[config.mk]
export PLATFORM = ihp-sg13g2
export DESIGN_NAME = hilo_muldiv_unit
export DESIGN_NICKNAME = d
export VERILOG_FILES = /design/src/rtl/cpu_pkg.sv /design/src/rtl/muldiv_signfix.sv /design/src/rtl/hilo_muldiv_unit.sv
export SDC_FILE = /design/constraint.sdc
export NUM_CORES = 1
export LEC_CHECK = 0
export BUFFER_PORTS_ARGS = -buffer_cell sg13g2_buf_2
export CAP_MARGIN = 20
export CORE_MARGIN = 25
export CORE_UTILIZATION = 62
export DETAILED_ROUTE_END_ITERATION = 12
export MAX_ROUTING_LAYER = Metal4
export PLACE_DENSITY = 0.94
export SYNTH_ARGS = -nofsm -noshare
export SYNTH_HDL_FRONTEND = slang
export SYNTH_SLANG_ARGS = --single-unit
[constraint.sdc]
create_clock -name clk -period 4.2 [get_ports clk]
set_input_delay 0.63 -clock clk [delete_from_list [all_inputs] [get_ports clk]]
set_output_delay 0.63 -clock clk [all_outputs]
set_load 0.03 [all_outputs]
[src/rtl/cpu_pkg.sv]
// Shared encodings for the multicycle datapath: mul/div opcodes and the
// HI/LO unit control states.
package cpu_pkg;

    typedef enum logic [1:0] {
        OP_MULT  = 2'b00,
        OP_MULTU = 2'b01,
        OP_DIV   = 2'b10,
        OP_DIVU  = 2'b11
    } op_e;

    typedef enum logic [1:0] {
        IDLE   = 2'b00,
        RUN    = 2'b01,
        FINISH = 2'b10
    } state_e;

    function automatic logic op_is_div(input logic [1:0] op_v);
        return op_v[1];
    endfunction

    function automatic logic op_is_signed(input logic [1:0] op_v);
        return ~op_v[0];
    endfunction

endpackage

[src/rtl/muldiv_signfix.sv]
// Conditional two's-complement negation: magnitude of a signed operand on the
// way in, sign restoration of the unsigned result on the way out.
module muldiv_signfix #(
    parameter int W = 32
) (
    input  logic [W-1:0] val_i,
    input  logic         neg_i,
    output logic [W-1:0] res_o
);

    assign res_o = neg_i ? ({W{1'b0}} - val_i) : val_i;

endmodule

[src/rtl/hilo_muldiv_unit.sv]
// Iterative WIDTH-bit multiply/divide unit owning the HI/LO result registers;
// one result bit per cycle with a start/busy/done handshake.
module hilo_muldiv_unit
    import cpu_pkg::*;
#(
    parameter  int WIDTH = 32,
    localparam int CNT_W = $clog2(WIDTH)
) (
    input  logic             clk,
    input  logic             reset,
    input  logic             start,
    input  logic [1:0]       op,
    input  logic [WIDTH-1:0] a,
    input  logic [WIDTH-1:0] b,
    output logic             busy,
    output logic             done,
    output logic             div_zero,
    output logic [WIDTH-1:0] hi,
    output logic [WIDTH-1:0] lo
);

    state_e                 state_q, state_d;
    logic [CNT_W-1:0]       cnt_q, cnt_d;
    logic                   is_div_q, is_div_d;
    logic                   sgn_xor_q, sgn_xor_d;
    logic                   sgn_a_q, sgn_a_d;
    logic [2*WIDTH-1:0]     acc_q, acc_d;
    logic [WIDTH-1:0]       rem_q, rem_d;
    logic [WIDTH-1:0]       opnd_q, opnd_d;
    logic [WIDTH-1:0]       hi_q, hi_d;
    logic [WIDTH-1:0]       lo_q, lo_d;
    logic                   busy_q, busy_d;
    logic                   done_q, done_d;
    logic                   dz_q, dz_d;

    logic                   signed_op_s;
    logic [WIDTH-1:0]       mag_a_s, mag_b_s;
    logic [2*WIDTH-1:0]     prod_fix_s;
    logic [WIDTH-1:0]       quo_fix_s, rem_fix_s;
    logic [WIDTH:0]         mul_sum_s;
    logic [2*WIDTH-1:0]     mul_next_s;
    logic [WIDTH:0]         div_shift_s, div_diff_s;
    logic                   div_ge_s;

    assign signed_op_s = op_is_signed(op);

    muldiv_signfix #(.W(WIDTH)) u_abs_a (
        .val_i (a),
        .neg_i (signed_op_s & a[WIDTH-1]),
        .res_o (mag_a_s)
    );

    muldiv_signfix #(.W(WIDTH)) u_abs_b (
        .val_i (b),
        .neg_i (signed_op_s & b[WIDTH-1]),
        .res_o (mag_b_s)
    );

    muldiv_signfix #(.W(2*WIDTH)) u_fix_prod (
        .val_i (acc_q),
        .neg_i (sgn_xor_q),
        .res_o (prod_fix_s)
    );

    muldiv_signfix #(.W(WIDTH)) u_fix_quo (
        .val_i (acc_q[WIDTH-1:0]),
        .neg_i (sgn_xor_q),
        .res_o (quo_fix_s)
    );

    muldiv_signfix #(.W(WIDTH)) u_fix_rem (
        .val_i (rem_q),
        .neg_i (sgn_a_q),
        .res_o (rem_fix_s)
    );

    // Shift-add: multiplier sits in the low half and is consumed LSB first.
    assign mul_sum_s  = {1'b0, acc_q[2*WIDTH-1:WIDTH]} + {1'b0, opnd_q};
    assign mul_next_s = acc_q[0] ? {mul_sum_s, acc_q[WIDTH-1:1]}
                                 : {1'b0, acc_q[2*WIDTH-1:1]};

    // Since rem < divisor, the trial difference always fits in WIDTH+1 bits
    // two's complement, so its MSB is the borrow.
    assign div_shift_s = {rem_q, acc_q[WIDTH-1]};
    assign div_diff_s  = div_shift_s - {1'b0, opnd_q};
    assign div_ge_s    = ~div_diff_s[WIDTH];

    // Next-state, datapath and handshake decode.
    always_comb begin
        state_d   = state_q;
        cnt_d     = cnt_q;
        is_div_d  = is_div_q;
        sgn_xor_d = sgn_xor_q;
        sgn_a_d   = sgn_a_q;
        acc_d     = acc_q;
        rem_d     = rem_q;
        opnd_d    = opnd_q;
        hi_d      = hi_q;
        lo_d      = lo_q;
        done_d    = 1'b0;
        dz_d      = 1'b0;
        case (state_q)
            IDLE: begin
                if (start) begin
                    if (op_is_div(op) && (b == {WIDTH{1'b0}})) begin
                        done_d = 1'b1;
                        dz_d   = 1'b1;
                    end else begin
                        is_div_d  = op_is_div(op);
                        sgn_xor_d = signed_op_s & (a[WIDTH-1] ^ b[WIDTH-1]);
                        sgn_a_d   = signed_op_s & a[WIDTH-1];
                        acc_d     = {{WIDTH{1'b0}}, (op_is_div(op) ? mag_a_s : mag_b_s)};
                        opnd_d    = op_is_div(op) ? mag_b_s : mag_a_s;
                        rem_d     = {WIDTH{1'b0}};
                        cnt_d     = {CNT_W{1'b0}};
                        state_d   = RUN;
                    end
                end else begin
                    state_d = IDLE;
                end
            end
            RUN: begin
                if (is_div_q) begin
                    rem_d = div_ge_s ? div_diff_s[WIDTH-1:0] : div_shift_s[WIDTH-1:0];
                    acc_d = {acc_q[2*WIDTH-1:WIDTH], acc_q[WIDTH-2:0], div_ge_s};
                end else begin
                    acc_d = mul_next_s;
                end
                cnt_d = cnt_q + CNT_W'(1);
                if (cnt_q == CNT_W'(WIDTH-1)) begin
                    state_d = FINISH;
                end else begin
                    state_d = RUN;
                end
            end
            FINISH: begin
                if (is_div_q) begin
                    hi_d = rem_fix_s;
                    lo_d = quo_fix_s;
                end else begin
                    hi_d = prod_fix_s[2*WIDTH-1:WIDTH];
                    lo_d = prod_fix_s[WIDTH-1:0];
                end
                done_d  = 1'b1;
                state_d = IDLE;
            end
            default: begin
                state_d = IDLE;
            end
        endcase
        busy_d = (state_d != IDLE);
    end

    // State, working and result registers; reset aborts any operation.
    always_ff @(posedge clk or negedge reset) begin
        if (!reset) begin
            state_q   <= IDLE;
            cnt_q     <= {CNT_W{1'b0}};
            is_div_q  <= 1'b0;
            sgn_xor_q <= 1'b0;
            sgn_a_q   <= 1'b0;
            acc_q     <= {(2*WIDTH){1'b0}};
            rem_q     <= {WIDTH{1'b0}};
            opnd_q    <= {WIDTH{1'b0}};
            hi_q      <= {WIDTH{1'b0}};
            lo_q      <= {WIDTH{1'b0}};
            busy_q    <= 1'b0;
            done_q    <= 1'b0;
            dz_q      <= 1'b0;
        end else begin
            state_q   <= state_d;
            cnt_q     <= cnt_d;
            is_div_q  <= is_div_d;
            sgn_xor_q <= sgn_xor_d;
            sgn_a_q   <= sgn_a_d;
            acc_q     <= acc_d;
            rem_q     <= rem_d;
            opnd_q    <= opnd_d;
            hi_q      <= hi_d;
            lo_q      <= lo_d;
            busy_q    <= busy_d;
            done_q    <= done_d;
            dz_q      <= dz_d;
        end
    end

    assign busy     = busy_q;
    assign done     = done_q;
    assign div_zero = dz_q;
    assign hi       = hi_q;
    assign lo       = lo_q;

endmodule

### Word level (Yosys, flattened, before mapping)

Cells that the tools add are included.

* register bits after elaboration: 205
* output and inout bits: 67
* logic and storage cells: 75

* bitwise gates (word level): 7
* add/subtract/negate cells: 8
* reductions and logical operators: 9
* eq/ne operators: 7
* multiplexer cells: 30

Operators with widths (number)
* $mux W32: 12
* $mux W64: 5
* $pmux W64 S2: 1
* $sub A1 B32 Y32 const A: 4
* $pmux W32 S2: 1
* $sub A1 B64 Y64 const A: 1
* $add A32 B32 Y33: 1
* $sub A33 B32 Y33: 1
* $logic_not A32 Y1: 1
* $mux W5: 2
* $pmux W5 S2: 1
* $ne A2 B2 Y1 const B: 4
* $reduce_and A4 Y1: 2
* $mux W2: 3
* $reduce_and A3 Y1: 2
* $add A5 B1 Y5 const B: 1
* $eq A5 B5 Y1 const B: 1
* $pmux W2 S2: 1
* $reduce_bool A2 Y1: 2
* $and A1 B1 Y1: 3
* $mux W1: 3
* $not A1 Y1: 3
* $eq A2 B1 Y1 const B: 1
* $eq A2 B2 Y1 const B: 1
* other kinds (4): 4

### Depth between registers and ports, before layout

Gate-level depths: netlist (run 1).

* depth after elaboration: 7
* mapped depth: 24
* mapped depth without buffers: 17

### Hierarchy

Synthesis (run 1) repeated with hierarchy kept, for this count alone.

* cells, all modules: 2467
* area, all modules: 32718.8 µm²

By module, submodules not included
* hilo_muldiv_unit: instances 1, area an instance 25488.5 µm², cells each 1792
* muldiv_signfix at u_abs_a ...: instances 4, area an instance 1065.1 µm², cells each 96
* muldiv_signfix at u_fix_prod: instances 1, area an instance 2970.2 µm², cells each 291

### Worst setup path after synthesis (run 1)

OpenSTA, ideal clock, no wires.

* path type: input port to flip-flop
* start: input b[0]
* end: register acc_q[5]
* data required time: 4.072 ns
* arrival time: 3.228 ns
* library setup time: 0.128 ns
* path buffers: 7
* stages: 23
* path slack: 0.844 ns
* cell sequence: buf_2 -> or4_1 -> buf_4 -> nor4_2 -> nand4_1 -> buf_2 -> or4_1 -> nor4_2 -> nor2b_1 -> nand4_1 -> nor3_2 -> nand2b_1 -> or2_1 -> buf_1 -> nor4_2 -> nand3b_1 -> buf_4 -> nand2_1 -> buf_8 -> buf_4 -> mux2_1 -> nor2_1 -> a21oi_1

* word-level cells in the longest chain between the ends: 6
* elaborated cells on any way between the ends: 10

Ends and longest elaborated chain
* from (decl): line hilo_muldiv_unit.sv:14 `input logic [WIDTH-1:0] b,`
* $sub A1 B32 Y32: line muldiv_signfix.sv:11 `assign res_o = neg_i ? ({W{1'b0}} - val_i) : val_i;`
* $mux W32: line muldiv_signfix.sv:11
* $mux W32: line hilo_muldiv_unit.sv:112 `acc_d = {{WIDTH{1'b0}}, (op_is_div(op) ? mag_a_s : mag_b_s)};`
* $mux W64: line hilo_muldiv_unit.sv:105 `if (op_is_div(op) && (b == {WIDTH{1'b0}})) begin`
* $mux W64: line hilo_muldiv_unit.sv:104 `if (start) begin`
* $pmux W64 S2: line hilo_muldiv_unit.sv:102 `case (state_q)`
* to (signal assigned): line hilo_muldiv_unit.sv:162 `acc_q <= {(2*WIDTH){1'b0}};`
* to (decl): line hilo_muldiv_unit.sv:27 `logic [2*WIDTH-1:0] acc_q, acc_d;`

Parallel ways exist; a longest one is shown, timed or not. The select of a mux whose other input is x is not followed.
A chain may end at the register's enable or synchronous reset.

### Final worst setup path (run 1)

* start: register acc_q[2]
* end: register hi_q[30] (netlist: hi[30])

* word-level cells in the longest chain between the ends: 3

Ends and longest elaborated chain
* $sub A1 B64 Y64: line muldiv_signfix.sv:11
* $mux W64: line muldiv_signfix.sv:11
* $mux W32: line hilo_muldiv_unit.sv:137 `if (is_div_q) begin`
* to (signal assigned): line hilo_muldiv_unit.sv:165 `hi_q <= {WIDTH{1'b0}};`
* to (signal assigned): line hilo_muldiv_unit.sv:179 `hi_q <= hi_d;`
* to (decl): line hilo_muldiv_unit.sv:30 `logic [WIDTH-1:0] hi_q, hi_d;`

No other way between the ends.

==> results.md, run 1 <==
Setup path:
- The worst register-to-register path ends at hi[30].
- The worst setup path is captured at a register.
- Data arrives at the worst endpoint at 3.90 ns.
- Setup slack on the worst reg-to-reg path comes out at 0.47 ns.
- The critical-path maximum fanout is 6.
- The classification of the worst setup path is register to register.
- The launching point of the worst reg2reg path is acc_q[2].
- The kind of start point of the critical path is a register.
- STA puts the critical path data required time at 4.37 ns.
- Counting cells, the worst reg-to-reg path comes to 17.

Place:
- The number of input and output port buffers inserted is 135.
- Detailed placement ended at an HPWL of 53500 µm.
- The final weighted congestion in routability-driven placement is 0.747.
- Before CTS, the worst setup slack after placement is 0.294 ns.

Logic synthesis:
- The number of nets handed over by synthesis was 2366.
- The count of state elements after synthesis is 205.
- The mapped netlist covers 30000 µm².
- For this run, the number of Yosys warnings is 1.
- Summing the areas of all compound-gate instances in the mapped netlist gives 17.3% of the synthesized area.
- In the synthesized netlist, mux cells make up 2.00% of the area.
- The fraction of synthesized cell area taken by the top area cell type is 33.5%.
- In the post-synthesis netlist, the biggest area contributors are dfrbpq_1 34%, o21ai_1 10%, xnor2_1 9.3%, nand2_1 7.0%, buf_1 6.0%.
- The cell count after synthesis came out at 2297.
- A synthesized cell averages 13.0 µm².
- The combinational family with the most area after synthesis is simple AND/OR/NAND/NOR gates.
- The distinct cell type count after synthesis is 36.
- The part of the Yosys area used for sequential elements is 33.5%.
- The post-synthesis share of cell area spent on and, or, nand and nor gates is 25.1%.
- The fraction of synthesized cell area in xor and xnor cells is 13.0%.
- dfrbpq_1 takes more of the synthesized area than any other cell.

Global routing:
- Entering global routing, the biggest net connects 9 pins.
- The leftover overflow at the end of global routing is 0.
- The first global-routing pass estimated 104000 µm of wire.
- The number of antenna violations at the first check in global routing is 0.
- The number of global-route vias before repair is 15100.
- The total global routing track utilization is 16.4%.

Drt:
- The detailed router placed 16500 vias in this run.
- For this run, design rule violations remaining after detail routing come to 0.
- After the first detailed-routing iteration, the DRC count stood at 1377.
- Dividing the detail-routed wire length by the instance count gives 28.3 µm.
- The count of nets left with antenna violations after detail routing is 0.
- For this block, the routed nets add up to 67800 µm of wire.
- The length of the first detailed-routing pass in iterations is 5.
- The mean number of vias per cell is 6.89.

Power and ir drop:
- Per report_power, the clock group accounts for 15.1% of the total.
- For this design the static power due to leakage is 1180 nW.
- The combinational share of power is 46.4%.
- The internal power is 6.69 mW.
- The register share of total power is 38.5%.
- The switching power share of the total is 38.4%.
- The post-layout total power is 10.9 mW.
- Across the VDD grid, the largest voltage drop is 6.47 mV.
- The total net switching power is 4.17 mW.
- Dividing total power by cell area gives a power density of 340 nW/µm².

Floorplan:
- The total die area is 72800 µm².
- The site row count is 57.
- The flow inserted 0 tap cells.
- The count of boundary I/O pins is 136.
- The total area inside the core boundary comes to 47300 µm².
- The die width is 270 µm.
- Once the floorplan was initialized, standard cells occupied 63.4% of the core.
- The vertical extent of the die is 270 µm.

Timing:
- The final worst setup slack is 0.473 ns.
- Clock skew on the completed layout was measured at 0.0118 ns.
- Headroom to the max-slew limit came out at 79.9%.
- The routed design could run at a clock period as short as 3.73 ns.
- Derived from the worst setup path, the maximum achievable clock frequency is 0.268 GHz.
- The number of failing hold endpoints at the final stage is 0.
- The number of pins with negative max-slew slack in the final report came to 0.
- The final worst-path cycle share is 88.7%.
- The count of final setup violators is 0.
- At the pin with the least slew margin, the transition time is 0.505 ns.
- The number of max-fanout violations in the final report is 0.
- Setup repair after global routing left no endpoint under its margin.
- Adding up every negative setup slack in the final design gives 0 ns.

Worst hold path:
- The startpoint identified for the worst hold timing path is hi[2].
- The tightest min-delay check is of the register to register type.
- The worst hold path was traced through 2 stages.
- The path with the worst hold slack has its endpoint at hi[2].

Flow run:
- Max-cap violations in this run came to 0.

Clocking:
- The hold buffer count at CTS is 0.
- The clock-pin slew of the registers on the worst-case setup and hold paths is 0.03 ns.
- The number of buffers on the longest clock path is 3.
- The number of instances resized during post-cts repair is 0.
- The number of sinks on the clock net is 205.
- The clock latency on the worst-skew pair is 0.31 ns.
- The clock tree from TritonCTS is built.
- The TritonCTS buffer count is 31.
- The number of post-CTS setup repair buffers is 0.
- The total number of H-tree levels is 2.
- In this run the clock root is driven by a buf_8.

Final layout:
- The number of antenna diodes in the final layout is 0.
- The final net count is 2465.
- The share of cells above drive strength 1 is 8.30%.
- The top cell types in the final layout, fill and taps aside, are 332 x o21ai_1, 288 x nand2_1, 213 x buf_1.
- The sequential cell area is 10000 µm².
- The area used by multi-input combinational logic is 17200 µm².
- The area growth from synthesis to layout is 6.48%.
- The most frequent standard cell in the layout excluding fill and tap cells is o21ai_1.
- The number of fill cells is 2201.

Run status:
- The flow ran to the end, and the final reports show no timing, DRC or antenna violations.
[worst max-delay path: stages, from the launching register on]
cell	delay, ns
dfrbpq_1	0.25
nor4_2	0.23
nand2b_2	0.14
or4_1	0.22
or3_2	0.20
nor4_2	0.14
nand4_1	0.25
nor4_2	0.21
nand4_1	0.31
nor4_2	0.50
nand3_1	0.26
nand2b_1	0.21
nor4_1	0.22
nor2_1	0.08
xnor2_1	0.14
nor2_1	0.09
a21oi_1	0.05
o21ai_1	0.09
[worst max path at each step]
stage | from | endpoint | depth (start not counted)
6_report | acc_q[2] | hi[30] | 17
5_1_grt | acc_q[2] | hi[30] | 17
4_1_cts | acc_q[2] | hi[30] | 17
3_5_place_dp | b[0] | acc_q[5] | 19
3_3_place_gp | b[0] | acc_q[5] | 19
2_1_floorplan | b[0] | acc_q[5] | 23
[per-layer routing]
metal,vias up,global-route usage (%),wire length [µm]
Metal3,1125,17.4,28400
Metal5,-,-,0
Metal4,0,0.873,6650
Metal2,7500,30.5,32800
Metal1,7885,-,-
[cell families after synthesis]
kind of cell / count (synthesis)
and+or+nand+nor: 883
buffers and inverters: 354
muxes: 33
xor gates and xnor gates: 268
AOI/OAI and AO/OA: 554
DFF: 205
[state kept, by name, indices dropped and copies added (netlist names)]
register   flops
cnt_q          5
div_zero       1
hi            32
opnd_q        32
sgn_a_q        1
is_div_q       1
lo            32
rem_q         32
busy           1
acc_q         64
done           1
sgn_xor_q      1
state_q        2
[power groups by stage]
stage | sequential (mW) | clock (mW) | combinational, mW
2_1_floorplan | 3.67 | 0 | 4.35
3_3_place_gp | 4.13 | 0 | 4.62
3_5_place_dp | 4.17 | 0 | 4.86
4_1_cts | 4.16 | 1.64 | 4.94
5_1_grt | 4.24 | 1.70 | 5.51
6_report | 4.18 | 1.64 | 5.04
[synth_stat cells, drive strengths merged]
master  count
o21ai     332
buf       292
nand2     290
dfrbpq    205
nor2      191
xnor2     191
a21oi     174
nand3      85
xor2       77
nor2b      71
inv        62
nand2b     60
nor3       37
or2        34
mux2       33
and2       32
nor4       27
a21o       24
a22oi      17
nand4      15
or3        14
and3       10
nand3b      8
a221oi      7
or4         7
and4        2
[layout make-up]
type,instances,share of cell area (%)
multi-input cells,1738,53.9
flip-flops and latches,205,31.5
repair buffers,358,9.12
clock buffers,34,4.42
inverters,62,1.06
[metrics by stage]
step	instance area, µm²	hold slack, ns	utilization [%]	instances
floorplan	30000	0.270	-	2297
global placement	30500	0.271	64.5	2363
detailed placement	30500	0.275	64.5	2363
CTS	31900	0.285	67.5	2397
global route	31900	0.293	67.5	2397
finish	31900	0.281	67.5	2397
Note: power is estimated with default switching activity, not from simulation.
==> run 2: changes to the inputs <==
--- a/config.mk
+++ b/config.mk
@@ -8,10 +8,11 @@
 export BUFFER_PORTS_ARGS = -buffer_cell sg13g2_buf_2
 export CAP_MARGIN = 20
 export CORE_MARGIN = 25
-export CORE_UTILIZATION = 62
+export CORE_UTILIZATION = 63
 export DETAILED_ROUTE_END_ITERATION = 12
 export MAX_ROUTING_LAYER = Metal4
-export PLACE_DENSITY = 0.94
+export PLACE_DENSITY = 0.95
 export SYNTH_ARGS = -nofsm -noshare
 export SYNTH_HDL_FRONTEND = slang
+export SYNTH_HIERARCHICAL = 1
 export SYNTH_SLANG_ARGS = --single-unit
==> run 2 against run 1 <==
Clock skew is 0.0048 ns higher. Sequential power up 1%. Power increased by 11%. Critical path depth did not move. Register-to-register slack gained 0.10 ns. Critical endpoint is now rem_q[4].
==> results.md, run 2 <==
Drt:
- The DRC violations left is 0 (unchanged).
- The count of nets left with antenna violations after detail routing is 0 (unchanged).
- The wire length on Metal2 came to 35500 µm (+8.0%).
- The length of the first detailed-routing pass in iterations is 7 (+2).
- The mean number of vias per cell is 7.08 (+2.8%).
- The top routing layer in use is Metal4.
- The number of vias in the routed layout is 18800 (+14%).
- The final wirelength is 77900 µm (+15%).
- The routed length per instance is 29.4 µm (+3.8%).
- The iteration-0 DRC count of the detailed router is 1603 (+16%).
- The total length of routed Metal3 wires is 34100 µm (+20%).
- The amount of wire on Metal4 after detailed routing is 8390 µm (+26%).

Logic synthesis:
- The most common cell in the netlist is o21ai_1.
- The number of instances in the synthesized netlist was 2467 (+7.4%).
- The top cell type by total area after synthesis is dfrbpq_1.
- The netlist area before placement is 32700 µm² (+9.2%).
- The part of the Yosys area used for sequential elements is 30.7% (-2.8 points).
- The fraction of synthesized cell area taken by the top area cell type is 30.7% (-2.8 points).
- The most frequently used flop master after synthesis is dfrbpq_1.
- The number of warning messages in the yosys log is 8 (+7).
- The count of state elements after synthesis is 205 (unchanged).
- The distinct cell type count after synthesis is 41 (+14%).
- The average cell area after synthesis came to 13.3 µm² (+1.6%).
- Sorting the synthesized cells by how often they occur yields 310 x o21ai_1, 269 x a21oi_1, 254 x xnor2_1.
- The net count of the mapped netlist is 2536 (+7.2%).
- After synthesis, the cell types taking the most area are dfrbpq_1 31%, xnor2_1 11%, o21ai_1 8.6%, a21oi_1 7.5%, nand2_1 5.1%.

Setup path:
- The kind of start point of the critical path is a register.
- The beginning of the critical path is opnd_q[5].
- In this run the critical register-to-register path is captured at rem_q[4].
- The worst reg-to-reg setup slack is 0.57 ns (+0.10 ns).
- STA classifies the critical path endpoint as a register.
- The worst endpoint required time is 4.38 ns (about the same).
- The number of cells traversed by the worst register-to-register path is 17 (unchanged).
- The last element of the critical path is rem_q[4].
- The startpoint identified for the worst register-to-register timing path is opnd_q[5].
- The data arrival time of the critical path is 3.81 ns (-0.09 ns).
- The critical-path maximum fanout is 8 (+2).
- The classification of the worst setup path is register to register.

Clocking:
- The clock-pin slew of the registers on the worst-case setup and hold paths is 0.03 ns (about the same).
- The hold buffer count at CTS is 0 (unchanged).
- The TritonCTS buffer count is 31 (unchanged).
- The tree is rooted in a buf_8.
- The number of buffers on the longest clock path came to 3 (unchanged).
- The number of sinks on the clock net is 205 (unchanged).
- The total number of H-tree levels is 2 (unchanged).
- The number of instances resized during post-cts repair came to 0 (unchanged).
- The number of post-CTS setup repair buffers is 0 (unchanged).
- The clock tree from TritonCTS is built.
- The clock latency on the worst-skew pair is 0.32 ns (about the same).

Final layout:
- The summed area of non-filler cells in the final layout is 34900 µm² (+9.4%).
- Leaving out fill and tap cells, the most frequent cells in the layout are 310 x o21ai_1, 269 x a21oi_1, 255 x buf_1.
- The final net count is 2721 (+10%).
- The share of cells above drive strength 1 is 8.59% (+0.29 points).
- Leaving out fill and tap cells, the most frequent cell in the layout is o21ai_1.
- The area growth from synthesis to layout is 6.70%.
- The number of non-filler instances in the completed layout is 2653 (+11%).
- The number of flip-flops in the largest register is 64 (unchanged).
- The most flop-heavy register is acc_q.
- The count of antenna diodes in the layout is 0 (unchanged).

Run status:
- The flow ran to the end, and the final reports show no timing, DRC or antenna violations.

Place:
- The final weighted congestion in routability-driven placement is 0.759 (+1.6%).
- The pre-CTS worst setup slack is 0.926 ns (+0.632 ns).
- The number of input and output port buffers inserted is 135 (unchanged).
- The placed cell area was 33500 µm² (+9.8%).
- The total instance count after detailed placement is 2619 (+11%).
- The detailed placement HPWL is 61400 µm (+15%).

Timing:
- The final worst setup slack came to 0.574 ns (+0.101 ns).
- The max-slew headroom at the worst pin was 78.0% (-1.9 points).
- The final worst-path cycle share was 86.3% (-2.4 points).
- The worst-margin pin slew came to 0.552 ns (+0.0464 ns).
- The number of pins with negative max-slew slack in the final report is 0 (unchanged).
- The time the worst path needs with I/O delays and setup is 3.63 ns (-0.101 ns).
- The count of final setup violators is 0 (unchanged).
- Setup repair after global routing left no endpoint under its margin.
- The final worst clock skew is 0.0167 ns (+0.00482 ns).
- The accumulated negative setup slack is 0 ns (unchanged).
- The number of failing hold endpoints at the final stage is 0 (unchanged).
- The peak clock frequency supported by timing is 0.276 GHz (+2.8%).
- The number of max-fanout violations in the final report came to 0 (unchanged).

Flow run:
- The max capacitance violation total was 0 (unchanged).

Floorplan:
- The standard cell core area is 50600 µm² (+7.1%).
- The vertical extent of the die is 278 µm (+3.0%).
- The total die area is 77200 µm² (+6.0%).
- The effective utilization at floorplan is 64.6% (+1.2 points).
- The number of tapcells came to 0 (unchanged).
- The site row count was 59 (+3.5%).
- The count of boundary I/O pins is 136 (unchanged).
- The die width is 278 µm (+3.0%).

Global routing:
- The number of global-route vias before repair is 17400 (+15%).
- The leftover overflow at the end of global routing is 0 (unchanged).
- The maximum number of pins on one net before global-route repair is 9 (unchanged).
- The wire length of the first global-routing pass is 120000 µm (+15%).
- The number of antenna violations at the first check in global routing is 0 (unchanged).
- The total global routing track utilization is 17.8% (+1.5 points).

Power and ir drop:
- The power per cell area came to 347 nW/µm² (+1.8%).
- The worst-case vdd ir drop is 8.23 mV (+27%).
- The post-layout total power is 12.1 mW (+11%).
- The leakage component of the power is 1220 nW (+3.6%).

Worst hold path:
- The class of the most critical hold timing path is register to register.
run 2: stage by stage:
step	hold slack (ns)	utilization, %
after CTS	0.302	68.9
after global routing	0.312	68.9
after floorplan	0.282	-
after detailed placement	0.293	66.2
final	0.300	68.9
after global placement	0.291	66.2
run 2: worst min path at each step:
stage          startpoint          to  slack, ns  cells after the start
3_5_place_dp       lo[22]      lo[22]       0.29                      2
3_3_place_gp     cnt_q[4]  state_q[1]       0.29                      1
5_1_grt            hi[17]      hi[17]       0.31                      2
6_report           hi[28]      hi[28]       0.30                      2
4_1_cts          cnt_q[4]  state_q[1]       0.30                      1
2_1_floorplan    cnt_q[4]    cnt_q[4]       0.28                      1
run 2: layer usage:
| layer | vias to the layer above | track usage, % |
|---|---|---|
| Metal4 | 0 | 1.78 |
| Metal5 | - | - |
| Metal1 | 8842 | - |
| Metal3 | 1362 | 19.7 |
| Metal2 | 8576 | 31.4 |
run 2: final cells by class:
class	count	area, µm²
clock buffer	34	1410
multi-input combinational	1968	20100
sequential	205	10000
inverter	54	296
fill	2315	15700
timing repair buffer	392	3090
run 2: logic make-up after synthesis:
kind of cell / after synthesis / share of synthesized area (%)
buf+inv: 294 / 7.97
xor+xnor: 303 / 13.4
mux: 57 / 3.16
flops: 205 / 30.7
simple gates: 994 / 27.3
compound gates: 614 / 17.5
run 2: critical path, stage by stage (launching register included):
cell and delay, ns:
dfrbpq_1 0.27, nor2b_2 0.17, a221oi_1 0.05, a221oi_1 0.11, nor2_1 0.10, or2_1 0.15
a221oi_1 0.35, o21ai_1 0.19, a221oi_1 0.42, nor2_1 0.24, a22oi_1 0.24, a221oi_1 0.15
or3_2 0.24, buf_1 0.20, buf_1 0.26, nor3_2 0.14, xnor2_1 0.08, o21ai_1 0.10
run 2: where the power goes:
part           switching (mW)  internal (mW)
logic                    3.66           2.54
registers               0.621           3.61
clock network           0.603           1.07
==> run 3: changes to the inputs <==
--- a/config.mk
+++ b/config.mk
@@ -7,7 +7,7 @@
 export LEC_CHECK = 0
 export BUFFER_PORTS_ARGS = -buffer_cell sg13g2_buf_2
 export CAP_MARGIN = 20
-export CORE_MARGIN = 25
+export CORE_MARGIN = 18
 export CORE_UTILIZATION = 63
 export DETAILED_ROUTE_END_ITERATION = 12
 export MAX_ROUTING_LAYER = Metal4
==> constraint.sdc (replaced) <==
create_clock -name clk -period 3.4 [get_ports clk]
set_input_delay 0.51 -clock clk [delete_from_list [all_inputs] [get_ports clk]]
set_output_delay 0.51 -clock clk [all_outputs]
set_load 0.03 [all_outputs]
==> run 3 against run 2 <==
Critical path depth unchanged. Core utilization down 1.2 points. Power rose by 25%. Hold slack improved by 0.0025 ns. Clock skew is 0.0010 ns higher. Fmax up 12%. Largest power group unchanged.
==> results.md, run 3 (synthesized netlist as in run 2, its figures left out) <==
Setup path:
- STA classifies the critical path endpoint as a register.
- The launching point of the worst reg2reg path is opnd_q[4].
- The last element of the critical path is rem_q[17].
- The worst endpoint required time came to 3.57 ns (-0.81 ns).
- The worst reg-to-reg setup slack is 0.16 ns (-0.41 ns).
- The classification of the worst setup path is register to register.
- The worst setup path is launched from a register.
- The beginning of the critical path is opnd_q[4].
- The number of cells traversed by the worst register-to-register path is 17 (unchanged).
- The data arrival time of the critical path is 3.41 ns (-0.40 ns).
- The critical-path maximum fanout is 8 (unchanged).
- In this run the critical register-to-register path is captured at rem_q[17].

Clocking:
- The number of sinks on the clock net is 205 (unchanged).
- The clock tree from TritonCTS is built.
- The total number of H-tree levels is 2 (unchanged).
- The clock latency on the worst-skew pair was 0.32 ns (about the same).
- The TritonCTS buffer count is 31 (unchanged).
- The hold buffer count at CTS was 0 (unchanged).
- In this run the clock root is driven by a buf_8.
- The clock-pin slew of the registers on the worst-case setup and hold paths is 0.03 ns (about the same).
- The number of buffers on the longest clock path is 3 (unchanged).

Power and ir drop:
- The worst-case vdd ir drop is 10.2 mV (+24%).
- The leakage component of the power was 1280 nW (+5.0%).
- The post-layout total power is 15.1 mW (+25%).
- The power per cell area is 433 nW/µm² (+25%).

Drt:
- The final wirelength came to 79900 µm (+2.5%).
- The routed length per instance was 30.0 µm (+2.2%).
- The count of nets left with antenna violations after detail routing was 0 (unchanged).
- The mean number of vias per cell was 7.21 (+1.8%).
- The number of vias in the routed layout is 19200 (+2.2%).
- The length of the first detailed-routing pass in iterations is 7 (unchanged).
- The DRC violations left was 0 (unchanged).
- The iteration-0 DRC count of the detailed router came to 1835 (+14%).

Final layout:
- The final net count was 2729 (+0.29%).
- The number of fill cells is 2379 (+2.8%).
- In the layout the commonest cells are 310 x o21ai_1, 269 x a21oi_1, 260 x buf_1.
- The area used by multi-input combinational logic is 20100 µm² (unchanged).
- The share of cells above drive strength 1 is 8.68% (+0.087 points).
- Counting flops per register, the top entry is acc_q.
- The summed area of non-filler cells in the final layout was 35000 µm² (+0.18%).
- The count of antenna diodes in the layout is 0 (unchanged).
- The number of non-filler instances in the completed layout is 2661 (+0.30%).
- The final core utilization is 67.8% (-1.2 points).
- Leaving out fill and tap cells, the most frequent cell in the layout is o21ai_1.
- The area growth from synthesis to layout is 6.89%.
- The sequential cell area came to 10000 µm² (unchanged).
- The number of flip-flops in the largest register came to 64 (unchanged).

Global routing:
- The number of antenna violations at the first check in global routing is 0 (unchanged).
- The leftover overflow at the end of global routing is 0 (unchanged).
- The Metal3 usage is 21.8% (+2.1 points).
- The fraction of Metal4 tracks used by global routing is 2.18% (+0.40 points).
- The wire length of the first global-routing pass is 123000 µm (+2.1%).
- The global routing Metal2 resource utilization is 36.2% (+4.8 points).
- The maximum number of pins on one net before global-route repair was 9 (unchanged).
- The total global routing track utilization is 20.2% (+2.4 points).
- The number of global-route vias before repair is 17600 (+1.4%).
- Metal2 is the most crowded layer.

Floorplan:
- The total die area came to 69600 µm² (-9.8%).
- The standard cell core area was 51600 µm² (+1.9%).
- The site row count came to 60 (+1.7%).
- The die width came to 264 µm (-5.0%).
- The number of tapcells is 0 (unchanged).
- The effective utilization at floorplan is 63.4% (-1.2 points).
- The count of boundary I/O pins is 136 (unchanged).
- The vertical extent of the die came to 264 µm (-5.0%).

Place:
- The placed cell area is 33600 µm² (+0.17%).
- The final weighted congestion in routability-driven placement came to 0.749 (-1.3%).
- The number of input and output port buffers inserted is 135 (unchanged).
- The detailed placement HPWL was 61400 µm (about the same).
- The pre-CTS worst setup slack is 0.386 ns (-0.540 ns).
- The total instance count after detailed placement was 2626 (+0.27%).

Timing:
- The number of failing hold endpoints at the final stage was 0 (unchanged).
- The accumulated negative setup slack is 0 ns (unchanged).
- The number of pins with negative max-slew slack in the final report was 0 (unchanged).
- The final worst setup slack was 0.162 ns (-0.411 ns).
- Setup repair after global routing left no endpoint under its margin.
- The peak clock frequency supported by timing is 0.309 GHz (+12%).
- The smallest hold slack is 0.303 ns (+0.00251 ns).
- The max-slew headroom at the worst pin is 74.9% (-3.1 points).
- The worst-margin pin slew was 0.630 ns (+0.0784 ns).
- The number of max-fanout violations in the final report is 0 (unchanged).
- The time the worst path needs with I/O delays and setup is 3.24 ns (-0.389 ns).
- The final worst clock skew is 0.0176 ns (+0.000998 ns).
- The count of final setup violators is 0 (unchanged).
- The final worst-path cycle share is 95.2% (+8.9 points).

Worst hold path:
- The number of stages on the worst hold path is 2 (unchanged).
- The min-delay analysis places its worst path in the category register to register.

Flow run:
- The max capacitance violation total was 0 (unchanged).

Run status:
- The flow ran to the end, and the final reports show no timing, DRC or antenna violations.
run 3: worst min path at each step:
stage	start	endpoint	slack, ns
global placement	cnt_q[4]	state_q[1]	0.29
floorplan	cnt_q[4]	cnt_q[4]	0.28
global route	lo[8]	lo[8]	0.32
detailed placement	lo[8]	lo[8]	0.29
CTS	lo[8]	lo[8]	0.30
finish	hi[10]	hi[10]	0.30
run 3: worst max-delay path: stages (launching register included):
cell	delay, ns
dfrbpq_1	0.27
nand2b_1	0.13
a221oi_1	0.09
a221oi_1	0.15
nor2_1	0.12
or2_1	0.17
a221oi_1	0.30
o21ai_1	0.17
a221oi_1	0.33
nor4_1	0.17
nor3_2	0.17
a221oi_1	0.12
or3_2	0.25
buf_1	0.17
buf_2	0.19
nor2_2	0.09
xnor2_1	0.09
o21ai_1	0.12
run 3: layer usage:
metal	part of all wire [%]	routed length (µm)
Metal2	45	35900
Metal3	43	34300
Metal4	12	9710
Metal5	0	0
run 3: timing repair:
action / in CTS / in global routing
gates resized for setup: 0 / 0
endpoints found under the setup margin: 0 / 1
setup buffers: 0 / 1
run 3: where the power goes:
group / total (mW) / internal [mW] / switching (mW)
Clock: 2.07 / 1.32 / 0.755
Sequential: 5.25 / 4.46 / 0.786
Combinational: 7.82 / 3.15 / 4.67
run 3: layout make-up:
class	count	area share (%)
multi-input combinational	1968	57.4
sequential	205	28.7
timing repair buffer	400	9.03
clock buffer	34	4.04
inverter	54	0.846
